==> config.mk <==
export PLATFORM = asap7
export DESIGN_NAME = lsu_sequencer_flat
export DESIGN_NICKNAME = d
export VERILOG_FILES = /design/src/rtl/lsu_sequencer_if.sv /design/src/rtl/lsu_sequencer.sv /design/src/flat_wrapper.sv
export SDC_FILE = /design/constraint.sdc
export NUM_CORES = 1
export LEC_CHECK = 0
export BUFFER_PORTS_ARGS = -buffer_cell BUFx2_ASAP7_75t_R
export CAP_MARGIN = 40
export CORE_ASPECT_RATIO = 0.8
export CORE_MARGIN = 1
export CORE_UTILIZATION = 30
export CORNER = WC
export DETAILED_ROUTE_END_ITERATION = 10
export SKIP_LAST_GASP = 1
export SLEW_MARGIN = 20
export SYNTH_ARGS = -nofsm -noshare
export SYNTH_HDL_FRONTEND = slang
export SYNTH_SLANG_ARGS = --single-unit
==> constraint.sdc <==
# times in ps, capacitances in fF
create_clock -name clk -period 1200 [get_ports clk]
set_input_delay 240 -clock clk [delete_from_list [all_inputs] [get_ports clk]]
set_output_delay 240 -clock clk [all_outputs]
set_load 0.5 [all_outputs]
==> src/rtl/lsu_sequencer_if.sv <==
// Core-side request/response and data-memory port bundle for lsu_sequencer.
// slave = the sequencer's view; master = the core/memory environment's view.
interface lsu_sequencer_if;
  logic        req_valid;
  logic        req_ready;
  logic        req_is_store;
  logic [2:0]  req_func3;
  logic [31:0] req_addr;
  logic [31:0] req_wdata;
  logic        busy;
  logic        resp_valid;
  logic [31:0] resp_rdata;
  logic [1:0]  resp_err;
  logic        mem_req;
  logic        mem_we;
  logic [31:0] mem_addr;
  logic [3:0]  mem_wstrb;
  logic [31:0] mem_wdata;
  logic        mem_gnt;
  logic        mem_rvalid;
  logic [31:0] mem_rdata;

  modport slave (
    input  req_valid, req_is_store, req_func3, req_addr, req_wdata,
           mem_gnt, mem_rvalid, mem_rdata,
    output req_ready, busy, resp_valid, resp_rdata, resp_err,
           mem_req, mem_we, mem_addr, mem_wstrb, mem_wdata
  );

  modport master (
    output req_valid, req_is_store, req_func3, req_addr, req_wdata,
           mem_gnt, mem_rvalid, mem_rdata,
    input  req_ready, busy, resp_valid, resp_rdata, resp_err,
           mem_req, mem_we, mem_addr, mem_wstrb, mem_wdata
  );
endinterface

==> src/rtl/lsu_sequencer.sv <==
// Multi-cycle RV32I load/store sequencer: one access per transaction, with
// alignment/func3 checking, lane steering, load extension and a stall timeout.
module lsu_sequencer #(
  parameter int unsigned TIMEOUT_CYCLES = 255
) (
  input logic            clk,
  input logic            rst,
  lsu_sequencer_if.slave bus
);
  localparam int unsigned CW   = (TIMEOUT_CYCLES < 2) ? 1 : $clog2(TIMEOUT_CYCLES);
  localparam int unsigned TMAX = (TIMEOUT_CYCLES == 0) ? 0 : TIMEOUT_CYCLES - 1;

  typedef enum logic [1:0] {S_IDLE, S_ISSUE, S_WAIT, S_RESP} state_e;

  state_e        state_q, state_d;
  logic          is_store_q, is_store_d;
  logic [2:0]    func3_q, func3_d;
  logic [31:0]   addr_q, addr_d;
  logic [31:0]   wdata_q, wdata_d;
  logic [CW-1:0] cnt_q, cnt_d;
  logic          req_ready_q, req_ready_d;
  logic          mem_req_q, mem_req_d;
  logic          resp_valid_q, resp_valid_d;
  logic [31:0]   resp_rdata_q, resp_rdata_d;
  logic [1:0]    resp_err_q, resp_err_d;

  logic [1:0]    chk;
  logic          timeout_hit;
  logic [1:0]    off;
  logic [3:0]    wstrb;
  logic [31:0]   wlane;

  // Illegal func3 outranks misalignment.
  function automatic logic [1:0] access_err(logic st, logic [2:0] f3, logic [1:0] a);
    logic legal;
    legal = st ? (f3 inside {3'b000, 3'b001, 3'b010})
               : (f3 inside {3'b000, 3'b001, 3'b010, 3'b100, 3'b101});
    if (!legal)                        return 2'b10;
    if (f3[1:0] == 2'b01 && a[0])      return 2'b01;
    if (f3[1:0] == 2'b10 && a != 2'b0) return 2'b01;
    return 2'b00;
  endfunction

  function automatic logic [31:0] load_ext(logic [2:0] f3, logic [1:0] o, logic [31:0] d);
    logic [31:0] sh;
    sh = d >> {o, 3'b000};
    case (f3)
      3'b000:  return {{24{sh[7]}}, sh[7:0]};
      3'b001:  return {{16{sh[15]}}, sh[15:0]};
      3'b010:  return d;
      3'b100:  return {24'h0, sh[7:0]};
      3'b101:  return {16'h0, sh[15:0]};
      default: return 32'h0;
    endcase
  endfunction

  assign chk         = access_err(bus.req_is_store, bus.req_func3, bus.req_addr[1:0]);
  assign timeout_hit = (TIMEOUT_CYCLES != 0) && (cnt_q == CW'(TMAX));
  assign off         = addr_q[1:0];

  always_comb begin
    wstrb = 4'b1111;
    wlane = wdata_q;
    case (func3_q[1:0])
      2'b00: begin wstrb = 4'b0001 << off; wlane = {4{wdata_q[7:0]}};  end
      2'b01: begin wstrb = 4'b0011 << off; wlane = {2{wdata_q[15:0]}}; end
      default: ;
    endcase
  end

  always_comb begin
    state_d      = state_q;
    is_store_d   = is_store_q;
    func3_d      = func3_q;
    addr_d       = addr_q;
    wdata_d      = wdata_q;
    cnt_d        = cnt_q;
    resp_rdata_d = resp_rdata_q;
    resp_err_d   = resp_err_q;
    case (state_q)
      S_IDLE: if (bus.req_valid) begin
        is_store_d = bus.req_is_store;
        func3_d    = bus.req_func3;
        addr_d     = bus.req_addr;
        wdata_d    = bus.req_wdata;
        cnt_d      = '0;
        if (chk != 2'b00) begin
          state_d      = S_RESP;
          resp_err_d   = chk;
          resp_rdata_d = 32'h0;
        end else begin
          state_d = S_ISSUE;
        end
      end
      S_ISSUE: begin
        if (cnt_q != '1) cnt_d = cnt_q + 1'b1;
        // Abort wins over a same-cycle grant; any later rvalid lands in IDLE/RESP.
        if (timeout_hit) begin
          state_d      = S_RESP;
          resp_err_d   = 2'b11;
          resp_rdata_d = 32'h0;
        end else if (bus.mem_gnt) begin
          state_d = S_WAIT;
        end
      end
      S_WAIT: begin
        if (cnt_q != '1) cnt_d = cnt_q + 1'b1;
        if (bus.mem_rvalid) begin
          state_d      = S_RESP;
          resp_err_d   = 2'b00;
          resp_rdata_d = is_store_q ? 32'h0 : load_ext(func3_q, off, bus.mem_rdata);
        end else if (timeout_hit) begin
          state_d      = S_RESP;
          resp_err_d   = 2'b11;
          resp_rdata_d = 32'h0;
        end
      end
      default: state_d = S_IDLE;
    endcase
    req_ready_d  = (state_d == S_IDLE);
    mem_req_d    = (state_d == S_ISSUE);
    resp_valid_d = (state_d == S_RESP);
  end

  always_ff @(posedge clk or posedge rst) begin
    if (rst) begin
      state_q      <= S_IDLE;
      is_store_q   <= 1'b0;
      func3_q      <= 3'b0;
      addr_q       <= 32'h0;
      wdata_q      <= 32'h0;
      cnt_q        <= '0;
      req_ready_q  <= 1'b1;
      mem_req_q    <= 1'b0;
      resp_valid_q <= 1'b0;
      resp_rdata_q <= 32'h0;
      resp_err_q   <= 2'b00;
    end else begin
      state_q      <= state_d;
      is_store_q   <= is_store_d;
      func3_q      <= func3_d;
      addr_q       <= addr_d;
      wdata_q      <= wdata_d;
      cnt_q        <= cnt_d;
      req_ready_q  <= req_ready_d;
      mem_req_q    <= mem_req_d;
      resp_valid_q <= resp_valid_d;
      resp_rdata_q <= resp_rdata_d;
      resp_err_q   <= resp_err_d;
    end
  end

  assign bus.req_ready  = req_ready_q;
  assign bus.busy       = !req_ready_q;
  assign bus.resp_valid = resp_valid_q;
  assign bus.resp_rdata = resp_rdata_q;
  assign bus.resp_err   = resp_err_q;
  assign bus.mem_req    = mem_req_q;
  assign bus.mem_we     = is_store_q;
  assign bus.mem_addr   = {addr_q[31:2], 2'b00};
  assign bus.mem_wstrb  = is_store_q ? wstrb : 4'b0000;
  assign bus.mem_wdata  = is_store_q ? wlane : 32'h0;
endmodule

==> src/flat_wrapper.sv <==
// flat-port wrapper written by rule: the top's interface ports become plain ports
module lsu_sequencer_flat 
#(
  parameter int unsigned TIMEOUT_CYCLES = 255
)
  (clk, rst, bus_req_valid, bus_req_is_store, bus_req_func3, bus_req_addr, bus_req_wdata, bus_mem_gnt, bus_mem_rvalid, bus_mem_rdata, bus_req_ready, bus_busy, bus_resp_valid, bus_resp_rdata, bus_resp_err, bus_mem_req, bus_mem_we, bus_mem_addr, bus_mem_wstrb, bus_mem_wdata);
  lsu_sequencer_if bus_i ();
  input logic clk;
  input logic rst;
  input wire logic [$bits(bus_i.req_valid)-1:0] bus_req_valid;
  input wire logic [$bits(bus_i.req_is_store)-1:0] bus_req_is_store;
  input wire logic [$bits(bus_i.req_func3)-1:0] bus_req_func3;
  input wire logic [$bits(bus_i.req_addr)-1:0] bus_req_addr;
  input wire logic [$bits(bus_i.req_wdata)-1:0] bus_req_wdata;
  input wire logic [$bits(bus_i.mem_gnt)-1:0] bus_mem_gnt;
  input wire logic [$bits(bus_i.mem_rvalid)-1:0] bus_mem_rvalid;
  input wire logic [$bits(bus_i.mem_rdata)-1:0] bus_mem_rdata;
  output wire logic [$bits(bus_i.req_ready)-1:0] bus_req_ready;
  output wire logic [$bits(bus_i.busy)-1:0] bus_busy;
  output wire logic [$bits(bus_i.resp_valid)-1:0] bus_resp_valid;
  output wire logic [$bits(bus_i.resp_rdata)-1:0] bus_resp_rdata;
  output wire logic [$bits(bus_i.resp_err)-1:0] bus_resp_err;
  output wire logic [$bits(bus_i.mem_req)-1:0] bus_mem_req;
  output wire logic [$bits(bus_i.mem_we)-1:0] bus_mem_we;
  output wire logic [$bits(bus_i.mem_addr)-1:0] bus_mem_addr;
  output wire logic [$bits(bus_i.mem_wstrb)-1:0] bus_mem_wstrb;
  output wire logic [$bits(bus_i.mem_wdata)-1:0] bus_mem_wdata;
  assign bus_i.req_valid = bus_req_valid;
  assign bus_i.req_is_store = bus_req_is_store;
  assign bus_i.req_func3 = bus_req_func3;
  assign bus_i.req_addr = bus_req_addr;
  assign bus_i.req_wdata = bus_req_wdata;
  assign bus_i.mem_gnt = bus_mem_gnt;
  assign bus_i.mem_rvalid = bus_mem_rvalid;
  assign bus_i.mem_rdata = bus_mem_rdata;
  assign bus_req_ready = bus_i.req_ready;
  assign bus_busy = bus_i.busy;
  assign bus_resp_valid = bus_i.resp_valid;
  assign bus_resp_rdata = bus_i.resp_rdata;
  assign bus_resp_err = bus_i.resp_err;
  assign bus_mem_req = bus_i.mem_req;
  assign bus_mem_we = bus_i.mem_we;
  assign bus_mem_addr = bus_i.mem_addr;
  assign bus_mem_wstrb = bus_i.mem_wstrb;
  assign bus_mem_wdata = bus_i.mem_wdata;
  lsu_sequencer #(.TIMEOUT_CYCLES(TIMEOUT_CYCLES)) u_core (.clk(clk), .rst(rst), .bus(bus_i));
endmodule
==> results of run 1 <==
kinds of logic after synthesis:
| group | count (synthesis) |
|---|---|
| and+or+nand+nor | 198 |
| xor gates and xnor gates | 4 |
| other | 2 |
| buffers and inverters | 191 |
| DFF | 115 |
| AOI/OAI and AO/OA | 211 |
through the flow:
step                power [mW]  instance area [um^2]  hold WS (ps)  utilization [%]
finish                   0.521                   121          84.4             37.8
global route             0.544                   121          88.5             37.8
CTS                      0.524                   120          84.6             37.5
detailed placement       0.424                   115          84.7             35.9
global placement         0.423                   115          84.3             35.9
floorplan                0.378                   103          79.6                -
state kept, by name, summed over array words and instances, names as in the netlist:
signal / count
u_core.addr_q: 32
u_core.bus.resp_valid: 1
u_core.bus.mem_req: 1
u_core.wdata_q: 32
u_core.bus.resp_err: 2
u_core.bus.resp_rdata: 32
u_core.cnt_q: 8
u_core.state_q: 2
u_core.bus.mem_we: 1
u_core.bus.req_ready: 1
u_core.func3_q: 3
cell type report:
cell class                 instances  area, um^2
fill                            1615         199
sequential                       115        43.6
multi-input combinational        413        42.7
timing repair buffer             220        16.8
tie                              117        5.12
inverter                          95        4.26
clock buffer                      21        4.13
tap                              118        3.44
clock inverter                    11       0.904
metal layers:
layer	global-route usage (%)	up-vias	share of wire, %
M2	17.5	4091	38
M5	2.33	0	3.7
M1	-	2776	-
M3	13.1	528	42
M6	0	0	0
M4	5.00	110	16
M7	0	-	0
worst max-delay path by stage:
stage	from	end	slack, ps	cells past startpoint
after global routing	u_core.addr_q[1]$_DFFE_PP0P_	bus_mem_wstrb[2]	347	5
after detailed placement	u_core.addr_q[1]$_DFFE_PP0P_	bus_mem_wstrb[2]	510	5
after CTS	u_core.addr_q[1]$_DFFE_PP0P_	bus_mem_wstrb[2]	373	5
final	u_core.func3_q[1]$_DFFE_PP0P_	bus_mem_wstrb[2]	373	5
after global placement	u_core.func3_q[1]$_DFFE_PP0P_	bus_mem_wstrb[2]	519	5
after floorplan	rst	u_core.bus.req_ready$_DFF_PP1_	260	1
worst max-delay path, cell delays in order (launching register included):
cell and delay, ps:
DFFASRHQNx1 80, BUFx3 88, INVx2 131, OR3x1 75, AND2x2 34, BUFx2 30
layout by cell type (no fill, tap or decap), types with 12 or more instances in the layout:
master | synthesis | final
AND3x1 | 28 | 28
NOR2x1 | 12 | 12
NAND2x1 | 43 | 43
BUFx2 | 94 | 213
OR2x2 | 58 | 58
OR3x1 | 22 | 22
INVx1 | 93 | 91
OA21x2 | 77 | 77
AOI211x1 | 12 | 12
OA211x2 | 26 | 26
DFFASRHQNx1 | 115 | 115
AO21x1 | 25 | 25
TIEHIx1 | 1 | 115
BUFx10 | 0 | 18
AO22x1 | 43 | 43
AND2x2 | 25 | 25
where the power goes:
| part | total [mW] | leakage (nW) | switching (mW) | internal, mW |
|---|---|---|---|---|
| sequential | 0.154 | 271 | 0.0253 | 0.128 |
| clock | 0.0991 | 98.8 | 0.0400 | 0.0590 |
| combinational | 0.268 | 825 | 0.122 | 0.146 |
==> results by group, run 1 <==
Run status
  • Outcome: finished, final reports clean

Logic synthesis
  • Synth top cells by count: DFFASRHQNx1 (115), BUFx2 (94), INVx1 (93)
  • Synthesized area: 97.6 um^2
  • Synth area leaders: DFFASRHQNx1 (45%), OA21x2 (8.1%), BUFx2 (7.0%)
  • Seq cells post-synth: about 120
  • Share of the synthesized area in the top cell type: between 40% and 50%
  • Syn Inst Count: approximately 700
  • Yosys top cell by area: DFFASRHQNx1
  • Post-synthesis compound-gate area fraction: 25.2%
  • Syn Area/Cell: 0.135 um^2
  • Xor-xnor portion of the synthesized cell area: less than 1%
  • Largest family of logic cells by synthesized area: compound AO/OA/AOI/OAI gates
  • Most instantiated library cell after synthesis: DFFASRHQNx1
  • Post-synth cell types: 31
  • Ys async rst share: between 90% and 100%
  • Adder-cell share of the synthesized area: 0%
  • Post-synthesis sequential area ratio: 44.7%
  • Yosys warnings: 1
  • Ys flop type: DFFASRHQNx1
  • Simple-gate share of the synthesized area: 17.9%

Worst setup path
  • R2r setup slk: ~610 ps
  • Required @ worst endpoint: approximately 960 ps
  • Startpoint Class: flop
  • FF-to-FF End: u_core.bus.resp_rdata[31]$_DFFE_PP0P_
  • CP Capture Type: primary output
  • Worst R2R Path Depth: 5
  • Crit Path Class: reg -> out
  • Worst Path Arrival: between 500 and 600 ps
  • Worst R2R Start: u_core.func3_q[0]$_DFFE_PP0P_
  • Peak fanout along the critical path: 41

CTS
  • H-tree depth: 4
  • Cts bufs inserted: 17
  • Cts repair resizes: 0
  • Clock Tree Buf Depth: 2
  • CTS tree: done
  • Clock Latency Late Sink: about 120 ps
  • Root Buffer: BUFx4
  • Reg clk slew, reported paths: 22 ps
  • Clk sinks: about 120
  • Post-CTS setup buffer count: 0
  • Hold_buf cts: 0

Placement
  • # port buffers: about 210
  • # placed instances: about 1100
  • Placer congestion estimate: around 0.57
  • DP HPWL: ~1.9 mm
  • Place WS: between 500 and 600 ps

Die
  • Starting Density: 30.5%
  • IO Count: about 210
  • Core ar.: around 320 um^2
  • FP Rows: between 50 and 60
  • Die Ht: 18.1 um
  • Die Area: 402 um^2
  • Die width: ~22 um

Cells and area
  • Fraction of layout cells with a size suffix above 1: ~45%
  • Area growth, synth to finish: 23.9%
  • Final Net Count: approximately 1100
  • Ant. Diodes: 0
  • Final Non-Filler Cells: approximately 1100

Routing
  • Initial DRT Pass Iterations: 4
  • Total length of routed M3 wires: about 1.1 mm
  • Vias/cell: between 6 and 7
  • Antenna-violating nets left: 0
  • DR iter-0 viols: roughly 180
  • Via count: 7505
  • M2 WL: 977 um
  • Final wirelength: approximately 2.5 mm
  • Avg WL per Cell: ~2.3 um
  • M4 wire len: between 300 and 400 um
  • DRC viols: 0

Timing
  • RSZ-0062 raised after global routing: no
  • Max Slew Vio Count: 0
  • Post-Route Setup TNS: 0 ps
  • Tcrit/Tclk final: 68.9%
  • Max Fclk: 1210 MHz
  • Worst Tran Pin Value: approximately 240 ps
  • Post-route minimum period: about 830 ps
  • Skew final: approximately 7.5 ps
  • Max_slew headroom: between 20 and 30%
  • Final setup viols: 0
  • Final hold vios: 0
  • Worst setup margin: roughly 370 ps

Min path
  • Hold depth: 1
  • HP Class: reg -> reg
  • Hold_sp: u_core.bus.resp_err[1]$_DFFE_PP0P_
  • Hold Path Sink: u_core.bus.resp_err[1]$_DFFE_PP0P_

Power
  • Leak Pwr: 1190 nW
  • VDD IR max: 0.00102 V
  • Power Density: 4310 nW/um^2

Global route
  • Number of global-route vias before repair: 6833
  • Largest net degree at the start of global routing: 68
  • Total GRT Usage: under 10%
  • Grt ovf: 0
  • First-pass GRT wire length: ~3.7 mm

Run
  • # Max-Cap Violations: 0
(Power assumes the default switching activity.)
==> run 2: changes to the inputs <==
--- a/config.mk
+++ b/config.mk
@@ -5,6 +5,7 @@
 export SDC_FILE = /design/constraint.sdc
 export NUM_CORES = 1
 export LEC_CHECK = 0
+export ABC_AREA = 1
 export BUFFER_PORTS_ARGS = -buffer_cell BUFx2_ASAP7_75t_R
 export CAP_MARGIN = 40
 export CORE_ASPECT_RATIO = 0.8
==> constraint.sdc (replaced) <==
# times in ps, capacitances in fF
create_clock -name clk -period 840 [get_ports clk]
set_input_delay 168 -clock clk [delete_from_list [all_inputs] [get_ports clk]]
set_output_delay 168 -clock clk [all_outputs]
set_load 0.5 [all_outputs]
==> run 2 against run 1 <==
Net effect:
- register-to-register slack got worse by 340 ps
- via count increased by 5.2%
- worst setup slack got worse by 260 ps
- sequential power increased by 65%
- final cell count increased by 12%
- global-route usage decreased by 0.064 points
- core utilization decreased by 0.13 points
- synthesized cell count increased by 15%
- sequential cell count unchanged
- critical endpoint unchanged
==> results by group, run 2 <==
Worst setup path
  • Crit Path Class: reg -> out (unchanged)
  • Startpoint Class: flop (unchanged)
  • R2r setup slk: 265 ps (was 609 ps)
  • CP Capture Type: primary output (unchanged)
  • Worst R2R Path Depth: 6 (was 5)
  • Worst R2R Start: u_core.addr_q[1]$_DFFE_PP0P_ (was u_core.func3_q[0]$_DFFE_PP0P_)
  • Required @ worst endpoint: 672 ps (was 960 ps)
  • FF-to-FF End: u_core.bus.resp_rdata[29]$_DFFE_PP0P_ (was u_core.bus.resp_rdata[31]$_DFFE_PP0P_)
  • Crit. Startpoint: u_core.addr_q[0]$_DFFE_PP0P_ (was u_core.func3_q[1]$_DFFE_PP0P_)
  • Peak fanout along the critical path: 18 (was 41)
  • Worst Path Arrival: 561 ps (was 587 ps)

Global route
  • First-pass GRT wire length: 4.14 mm (was 3.74 mm)
  • Largest net degree at the start of global routing: 60 (was 68)
  • Grt ovf: 0 (unchanged)
  • Total GRT Usage: 7.55% (was 7.61%)
  • Number of global-route vias before repair: 7486 (was 6833)

Die
  • Starting Density: 30.6% (was 30.5%)
  • Die Ht: 19.0 um (was 18.1 um)
  • FP Rows: 62 (was 59)
  • Die Area: 444 um^2 (was 402 um^2)
  • Core ar.: 356 um^2 (was 320 um^2)
  • Die width: 23.3 um (was 22.2 um)
  • IO Count: 212 (unchanged)

Placement
  • Placer congestion estimate: 0.554 (was 0.572)
  • Place WS: 233 ps (was 510 ps)
  • # port buffers: 209 (unchanged)
  • DP HPWL: 2.12 mm (was 1.87 mm)

CTS
  • Cts repair resizes: 0 (unchanged)
  • Reg clk slew, reported paths: 17 ps (was 22 ps)
  • Clock Latency Late Sink: 114 ps (was 124 ps)
  • Cts bufs inserted: 17 (unchanged)
  • Post-CTS setup buffer count: 0 (unchanged)
  • Hold_buf cts: 0 (unchanged)
  • CTS tree: done (unchanged)
  • Clk sinks: 115 (unchanged)
  • Root Buffer: BUFx8 (was BUFx4)
  • Clock Tree Buf Depth: 2 (unchanged)
  • H-tree depth: 4 (unchanged)

Routing
  • Initial DRT Pass Iterations: 4 (unchanged)
  • Total length of routed M3 wires: 1.20 mm (was 1.07 mm)
  • Antenna-violating nets left: 0 (unchanged)
  • Vias/cell: 6.34 (was 6.76)
  • M2 WL: 1.10 mm (was 977 um)
  • Final wirelength: 2.74 mm (was 2.54 mm)
  • Avg WL per Cell: 2.20 um (was 2.29 um)
  • DRC viols: 0 (unchanged)
  • DR iter-0 viols: 160 (was 183)
  • Via count: 7893 (was 7505)
  • M4 wire len: 270 um (was 397 um)

Logic synthesis
  • Xor-xnor portion of the synthesized cell area: 0.147% (was 0.657%)
  • Synthesized area: 109 um^2 (was 97.6 um^2)
  • Seq cells post-synth: 115 (unchanged)
  • Simple-gate share of the synthesized area: 23.7% (was 17.9%)
  • Synth top cells by count: NOR2x1 (119), DFFASRHQNx1 (115), INVx1 (107) (was DFFASRHQNx1 (115), BUFx2 (94), INVx1 (93))
  • Synth area leaders: DFFASRHQNx1 (40%), NOR2x1 (9.6%), OAI21x1 (9.4%) (was DFFASRHQNx1 (45%), OA21x2 (8.1%), BUFx2 (7.0%))
  • Share of the synthesized area in the top cell type: 40.0% (was 44.7%)
  • Post-synthesis sequential area ratio: 40.0% (was 44.7%)
  • Syn Area/Cell: 0.131 um^2 (was 0.135 um^2)
  • Post-synth cell types: 29 (was 31)
  • Most instantiated library cell after synthesis: NOR2x1 (was DFFASRHQNx1)
  • Adder-cell share of the synthesized area: 0% (unchanged)
  • Largest family of logic cells by synthesized area: compound AO/OA/AOI/OAI gates (unchanged)
  • Ys async rst share: 100% (unchanged)
  • Post-synthesis compound-gate area fraction: 24.3% (was 25.2%)
  • Yosys top cell by area: DFFASRHQNx1 (unchanged)
  • Ys flop type: DFFASRHQNx1 (unchanged)
  • Syn Inst Count: 829 (was 721)
  • Yosys warnings: 1 (unchanged)

Cells and area
  • Fraction of layout cells with a size suffix above 1: 31.6% (was 45.1%)
  • Ant. Diodes: 0 (unchanged)
  • Final Net Count: 1212 (was 1084)
  • Area growth, synth to finish: 23.1% (was 23.9%)
  • Most common cell after layout, fill and taps aside: BUFx2 (unchanged)
  • Commonest cells after routing, fill and taps aside: BUFx2 (217), NOR2x1 (119), DFFASRHQNx1 (115), TIEHIx1 (115), INVx1 (104) (was BUFx2 (213), DFFASRHQNx1 (115), TIEHIx1 (115))

Timing
  • Max Slew Vio Count: 0 (unchanged)
  • Worst setup margin: 111 ps (was 373 ps)
  • Post-route minimum period: around 730 ps
  • Final hold vios: 0 (unchanged)
  • Max_slew headroom: 24.4% (was 25.2%)
  • Skew final: 9.16 ps (was 7.50 ps)
  • Post-Route Setup TNS: 0 ps (unchanged)
  • Final setup viols: 0 (unchanged)
  • Max Fclk: roughly 1400 MHz
  • Tcrit/Tclk final: between 80% and 90%
  • RSZ-0062 raised after global routing: no (unchanged)
  • Worst Tran Pin Value: 242 ps (was 239 ps)

Min path
  • HP Class: reg -> reg (unchanged)
  • Hold depth: 1 (unchanged)
  • Hold_sp: u_core.bus.resp_rdata[2]$_DFFE_PP0P_ (was u_core.bus.resp_err[1]$_DFFE_PP0P_)
  • Hold Path Sink: u_core.bus.resp_rdata[2]$_DFFE_PP0P_ (was u_core.bus.resp_err[1]$_DFFE_PP0P_)

Power
  • VDD IR max: 0.00219 V (was 0.00102 V)
  • Power Density: 6560 nW/um^2 (was 4310 nW/um^2)
  • Leak Pwr: 1390 nW (was 1190 nW)

Run status
  • Outcome: finished, final reports clean (unchanged)

Run
  • # Max-Cap Violations: 0 (unchanged)
[run 2: changes by cell type after synthesis, moves of 15 or more]
cell	before	now
NAND2x1	43	62
AND3x1	28	11
AO22x1	43	0
AOI21x1	2	29
OR2x2	58	2
OA211x2	26	0
OA21x2	77	24
OAI21x1	6	88
AO21x1	25	90
OR3x1	22	7
NOR2x1	12	119
NAND2x2	0	25
BUFx2	94	56
[run 2: cells by family after synthesis]
group / count (synthesis)
DFF: 115
and+or+nand+nor: 270
buffers and inverters: 194
xor gates and xnor gates: 1
other: 2
AOI/OAI and AO/OA: 247
[run 2: how the worst max path moves through the flow]
| stage | to | slack, ps | cells past startpoint |
|---|---|---|---|
| floorplan | u_core.bus.req_ready$_DFF_PP1_ | 321 | 1 |
| global placement | bus_mem_wstrb[2] | 236 | 5 |
| detailed placement | bus_mem_wstrb[2] | 233 | 5 |
| CTS | bus_mem_wstrb[2] | 107 | 5 |
| global route | bus_mem_wstrb[2] | 86 | 5 |
| finish | bus_mem_wstrb[2] | 111 | 5 |
[run 2: layout make-up]
cell class,count,area [um^2]
clock buffers,27,6.97
clock inverters,5,0.408
fillers,1796,222
inverters,115,5.32
multi-input cells,518,52.5
flip-flops and latches,115,43.6
well taps,124,3.62
tie cells,117,5.12
repair buffers,223,16.6
[run 2: critical path, cell delays in order (launching register included)]
cell	delay [ps]
DFFASRHQNx1	187
INVx4	89
NAND2x1	65
NOR2x1	33
OA21x2	41
BUFx2	29
[run 2: report_power, final]
group,internal [mW],switching (mW)
sequential,0.197,0.0567
combinational,0.186,0.238
clock,0.138,0.0621
[run 2: metrics by stage]
stage	area [um^2]	power, mW	util (%)	hold slack, ps	instances
after global placement	126	0.681	35.5	83.2	1210
after global routing	134	0.919	37.7	77.7	1244
final	134	0.879	37.7	83.1	1244
after CTS	134	0.889	37.7	80.3	1244
after floorplan	114	0.615	-	78.7	944
after detailed placement	127	0.685	35.6	84.1	1212
[run 2: routing by layer]
metal	up-vias	GRT usage (%)	part of all wire, %
M1	3032	-	-
M2	4252	17.5	40
M3	452	13.4	44
M4	157	3.55	9.9
M5	0	3.01	6.1
M6	0	0	0
M7	-	0	0
==> run 3: changes to the inputs <==
--- a/config.mk
+++ b/config.mk
@@ -5,11 +5,10 @@
 export SDC_FILE = /design/constraint.sdc
 export NUM_CORES = 1
 export LEC_CHECK = 0
-export ABC_AREA = 1
 export BUFFER_PORTS_ARGS = -buffer_cell BUFx2_ASAP7_75t_R
 export CAP_MARGIN = 40
 export CORE_ASPECT_RATIO = 0.8
-export CORE_MARGIN = 1
+export CORE_MARGIN = 0.5
 export CORE_UTILIZATION = 30
 export CORNER = WC
 export DETAILED_ROUTE_END_ITERATION = 10
==> constraint.sdc (replaced) <==
# times in ps, capacitances in fF
create_clock -name clk -period 630 [get_ports clk]
set_input_delay 126 -clock clk [delete_from_list [all_inputs] [get_ports clk]]
set_output_delay 126 -clock clk [all_outputs]
set_load 0.5 [all_outputs]
==> run 3 against run 2 <==
Net effect:
- core utilization is 0.20 points higher
- via count is 4.0% lower
- final cell count is 10% lower
- clock-buffer cell count is 7 lower
- routed wire length is 9.2% lower
- sequential power is 13% higher
- final area is 9.7% lower
- first-iteration DRC count is 32% higher
==> results by group, run 3 (same netlist as run 1, synthesis figures left out) <==
Run status
  • Outcome: finished, final reports clean (unchanged)

Timing
  • Tcrit/Tclk final: between 90% and 100%
  • WHS: 34.3 ps (was 83.1 ps)
  • Skew final: 7.98 ps (was 9.16 ps)
  • Worst setup margin: 16.6 ps (was 111 ps)
  • Final setup viols: 0 (unchanged)
  • Final hold vios: 0 (unchanged)
  • Post-route minimum period: a little over 600 ps
  • Max Fclk: ~1600 MHz
  • RSZ-0062 raised after global routing: no (unchanged)
  • Worst Tran Pin Value: 239 ps (was 242 ps)
  • Max Slew Vio Count: 0 (unchanged)
  • Max_slew headroom: 25.4% (was 24.4%)

Die
  • IO Count: 212 (unchanged)
  • Core ar.: 320 um^2 (was 356 um^2)
  • Starting Density: 30.5% (was 30.6%)
  • Die Ht: 17.1 um (was 19.0 um)
  • Die width: 21.2 um (was 23.3 um)
  • Die Area: 363 um^2 (was 444 um^2)
  • FP Rows: 59 (was 62)

Placement
  • Place WS: 107 ps (was 233 ps)
  • Placer congestion estimate: 0.585 (was 0.554)
  • # placed instances: 1082 (was 1212)
  • DP HPWL: 1.83 mm (was 2.12 mm)
  • # port buffers: 209 (unchanged)

Routing
  • Final wirelength: 2.48 mm (was 2.74 mm)
  • Initial DRT Pass Iterations: 4 (unchanged)
  • Vias/cell: 6.78 (was 6.34)
  • Antenna-violating nets left: 0 (unchanged)
  • DR iter-0 viols: 211 (was 160)
  • DRC viols: 0 (unchanged)
  • Avg WL per Cell: 2.22 um (was 2.20 um)
  • Via count: 7576 (was 7893)

Cells and area
  • Area growth, synth to finish: 24.1% (was 23.1%)
  • Final Non-Filler Cells: 1117 (was 1244)
  • Fillcell total: 1601 (was 1796)
  • Final core utilization: 37.8% (was 37.7%)
  • Commonest cells after routing, fill and taps aside: BUFx2 (221), DFFASRHQNx1 (115), TIEHIx1 (115) (was BUFx2 (217), NOR2x1 (119), DFFASRHQNx1 (115), TIEHIx1 (115), INVx1 (104))
  • Fraction of layout cells with a size suffix above 1: 45.6% (was 31.6%)
  • Final Net Count: 1091 (was 1212)
  • Most common cell after layout, fill and taps aside: BUFx2 (unchanged)
  • Ant. Diodes: 0 (unchanged)

CTS
  • Reg clk slew, reported paths: 23 ps (was 17 ps)
  • Cts bufs inserted: 17 (unchanged)
  • Clk sinks: 115 (unchanged)
  • CTS tree: done (unchanged)
  • Root Buffer: BUFx4 (was BUFx8)
  • Clock Latency Late Sink: 124 ps (was 114 ps)
  • Clock Tree Buf Depth: 2 (unchanged)
  • H-tree depth: 4 (unchanged)

Worst setup path
  • R2r setup slk: 98 ps (was 265 ps)
  • Required @ worst endpoint: 504 ps (was 672 ps)
  • Startpoint Class: flop (unchanged)
  • Peak fanout along the critical path: 8 (was 18)
  • Crit Path Class: reg -> out (unchanged)
  • Worst Path Arrival: 487 ps (was 561 ps)
  • CP Capture Type: primary output (unchanged)

Global route
  • First-pass GRT wire length: 3.73 mm (was 4.14 mm)
  • Largest net degree at the start of global routing: 60 (unchanged)
  • Number of global-route vias before repair: 6803 (was 7486)
  • Grt ovf: 0 (unchanged)
  • Total GRT Usage: 8.23% (was 7.55%)

Power
  • Leak Pwr: 1190 nW (was 1390 nW)
  • VDD IR max: 0.00217 V (was 0.00219 V)
  • Power Density: 8260 nW/um^2 (was 6560 nW/um^2)

Min path
  • HP Class: in -> reg (was reg -> reg)

Run
  • # Max-Cap Violations: 0 (unchanged)
[run 3: changes by cell type in the layout (fill, tap and decap cells not counted), moves of 24 or more]
| cell | change |
|---|---|
| AO21x1 | -65 |
| AO22x1 | +43 |
| AOI21x1 | -27 |
| NAND2x2 | -24 |
| NOR2x1 | -107 |
| OA211x2 | +26 |
| OA21x2 | +53 |
| OAI21x1 | -82 |
| OR2x2 | +56 |
[run 3: critical path, stage by stage (launching register included)]
cell and delay (ps):
DFFASRHQNx1 128, BUFx2 63, OR2x2 40, OA211x2 56
AOI211x1 33, BUFx2 42
[run 3: timing repair]
| action | in CTS | in global routing |
|---|---|---|
| setup buffers | 0 | 3 |
| gates resized for setup | 1 | 3 |
| setup endpoints to repair | 19 | 21 |
| pin swaps | 0 | 0 |
| hold buffers | 0 | 0 |
[run 3: area by class of cell]
cell class / instances / area (um^2) / area share [%]
flip-flops and latches: 115 / 43.6 / 36.0
multi-input cells: 413 / 42.8 / 35.3
repair buffers: 227 / 16.8 / 13.8
tie cells: 117 / 5.12 / 4.23
inverters: 95 / 4.30 / 3.55
clock buffers: 20 / 3.95 / 3.26
well taps: 118 / 3.44 / 2.84
clock inverters: 12 / 1.18 / 0.975
[run 3: path summary, 6_finish.rpt]
kind                                                 startpoint                                     to  cells past startpoint
max in group asynchronous                                   rst          u_core.addr_q[27]$_DFFE_PP0P_                      3
min reg2reg                u_core.bus.resp_rdata[9]$_DFFE_PP0P_   u_core.bus.resp_rdata[9]$_DFFE_PP0P_                      1
max                               u_core.func3_q[0]$_DFFE_PP0P_                      bus_mem_wdata[31]                      5
min                                            bus_req_addr[20]          u_core.addr_q[20]$_DFFE_PP0P_                      2
max reg2reg                         u_core.cnt_q[4]$_DFFE_PP0P_  u_core.bus.resp_rdata[16]$_DFFE_PP0P_                      6
min in group asynchronous                                   rst        u_core.bus.resp_valid$_DFF_PP0_                      2
[run 3: power by group]
part | internal, mW | switching, mW | total, mW
Sequential | 0.244 | 0.0442 | 0.288
Clock | 0.111 | 0.0822 | 0.193
Combinational | 0.280 | 0.238 | 0.520
[run 3: layer usage]
layer	track usage (%)	routed length, um	up-vias
M7	0	0	-
M6	0	0	0
M5	1.84	56	0
M4	4.13	338	91
M3	13.9	1060	537
M2	21.0	1030	4158
M1	-	-	2790
[run 3: per-stage QoR]
stage               cell area, um^2  setup TNS (ps)  power, mW
CTS                             121            -173       1.01
detailed placement              116               0      0.810
global route                    121               0       1.04
finish                          121               0       1.00
floorplan                       103               0      0.718
global placement                116               0      0.807
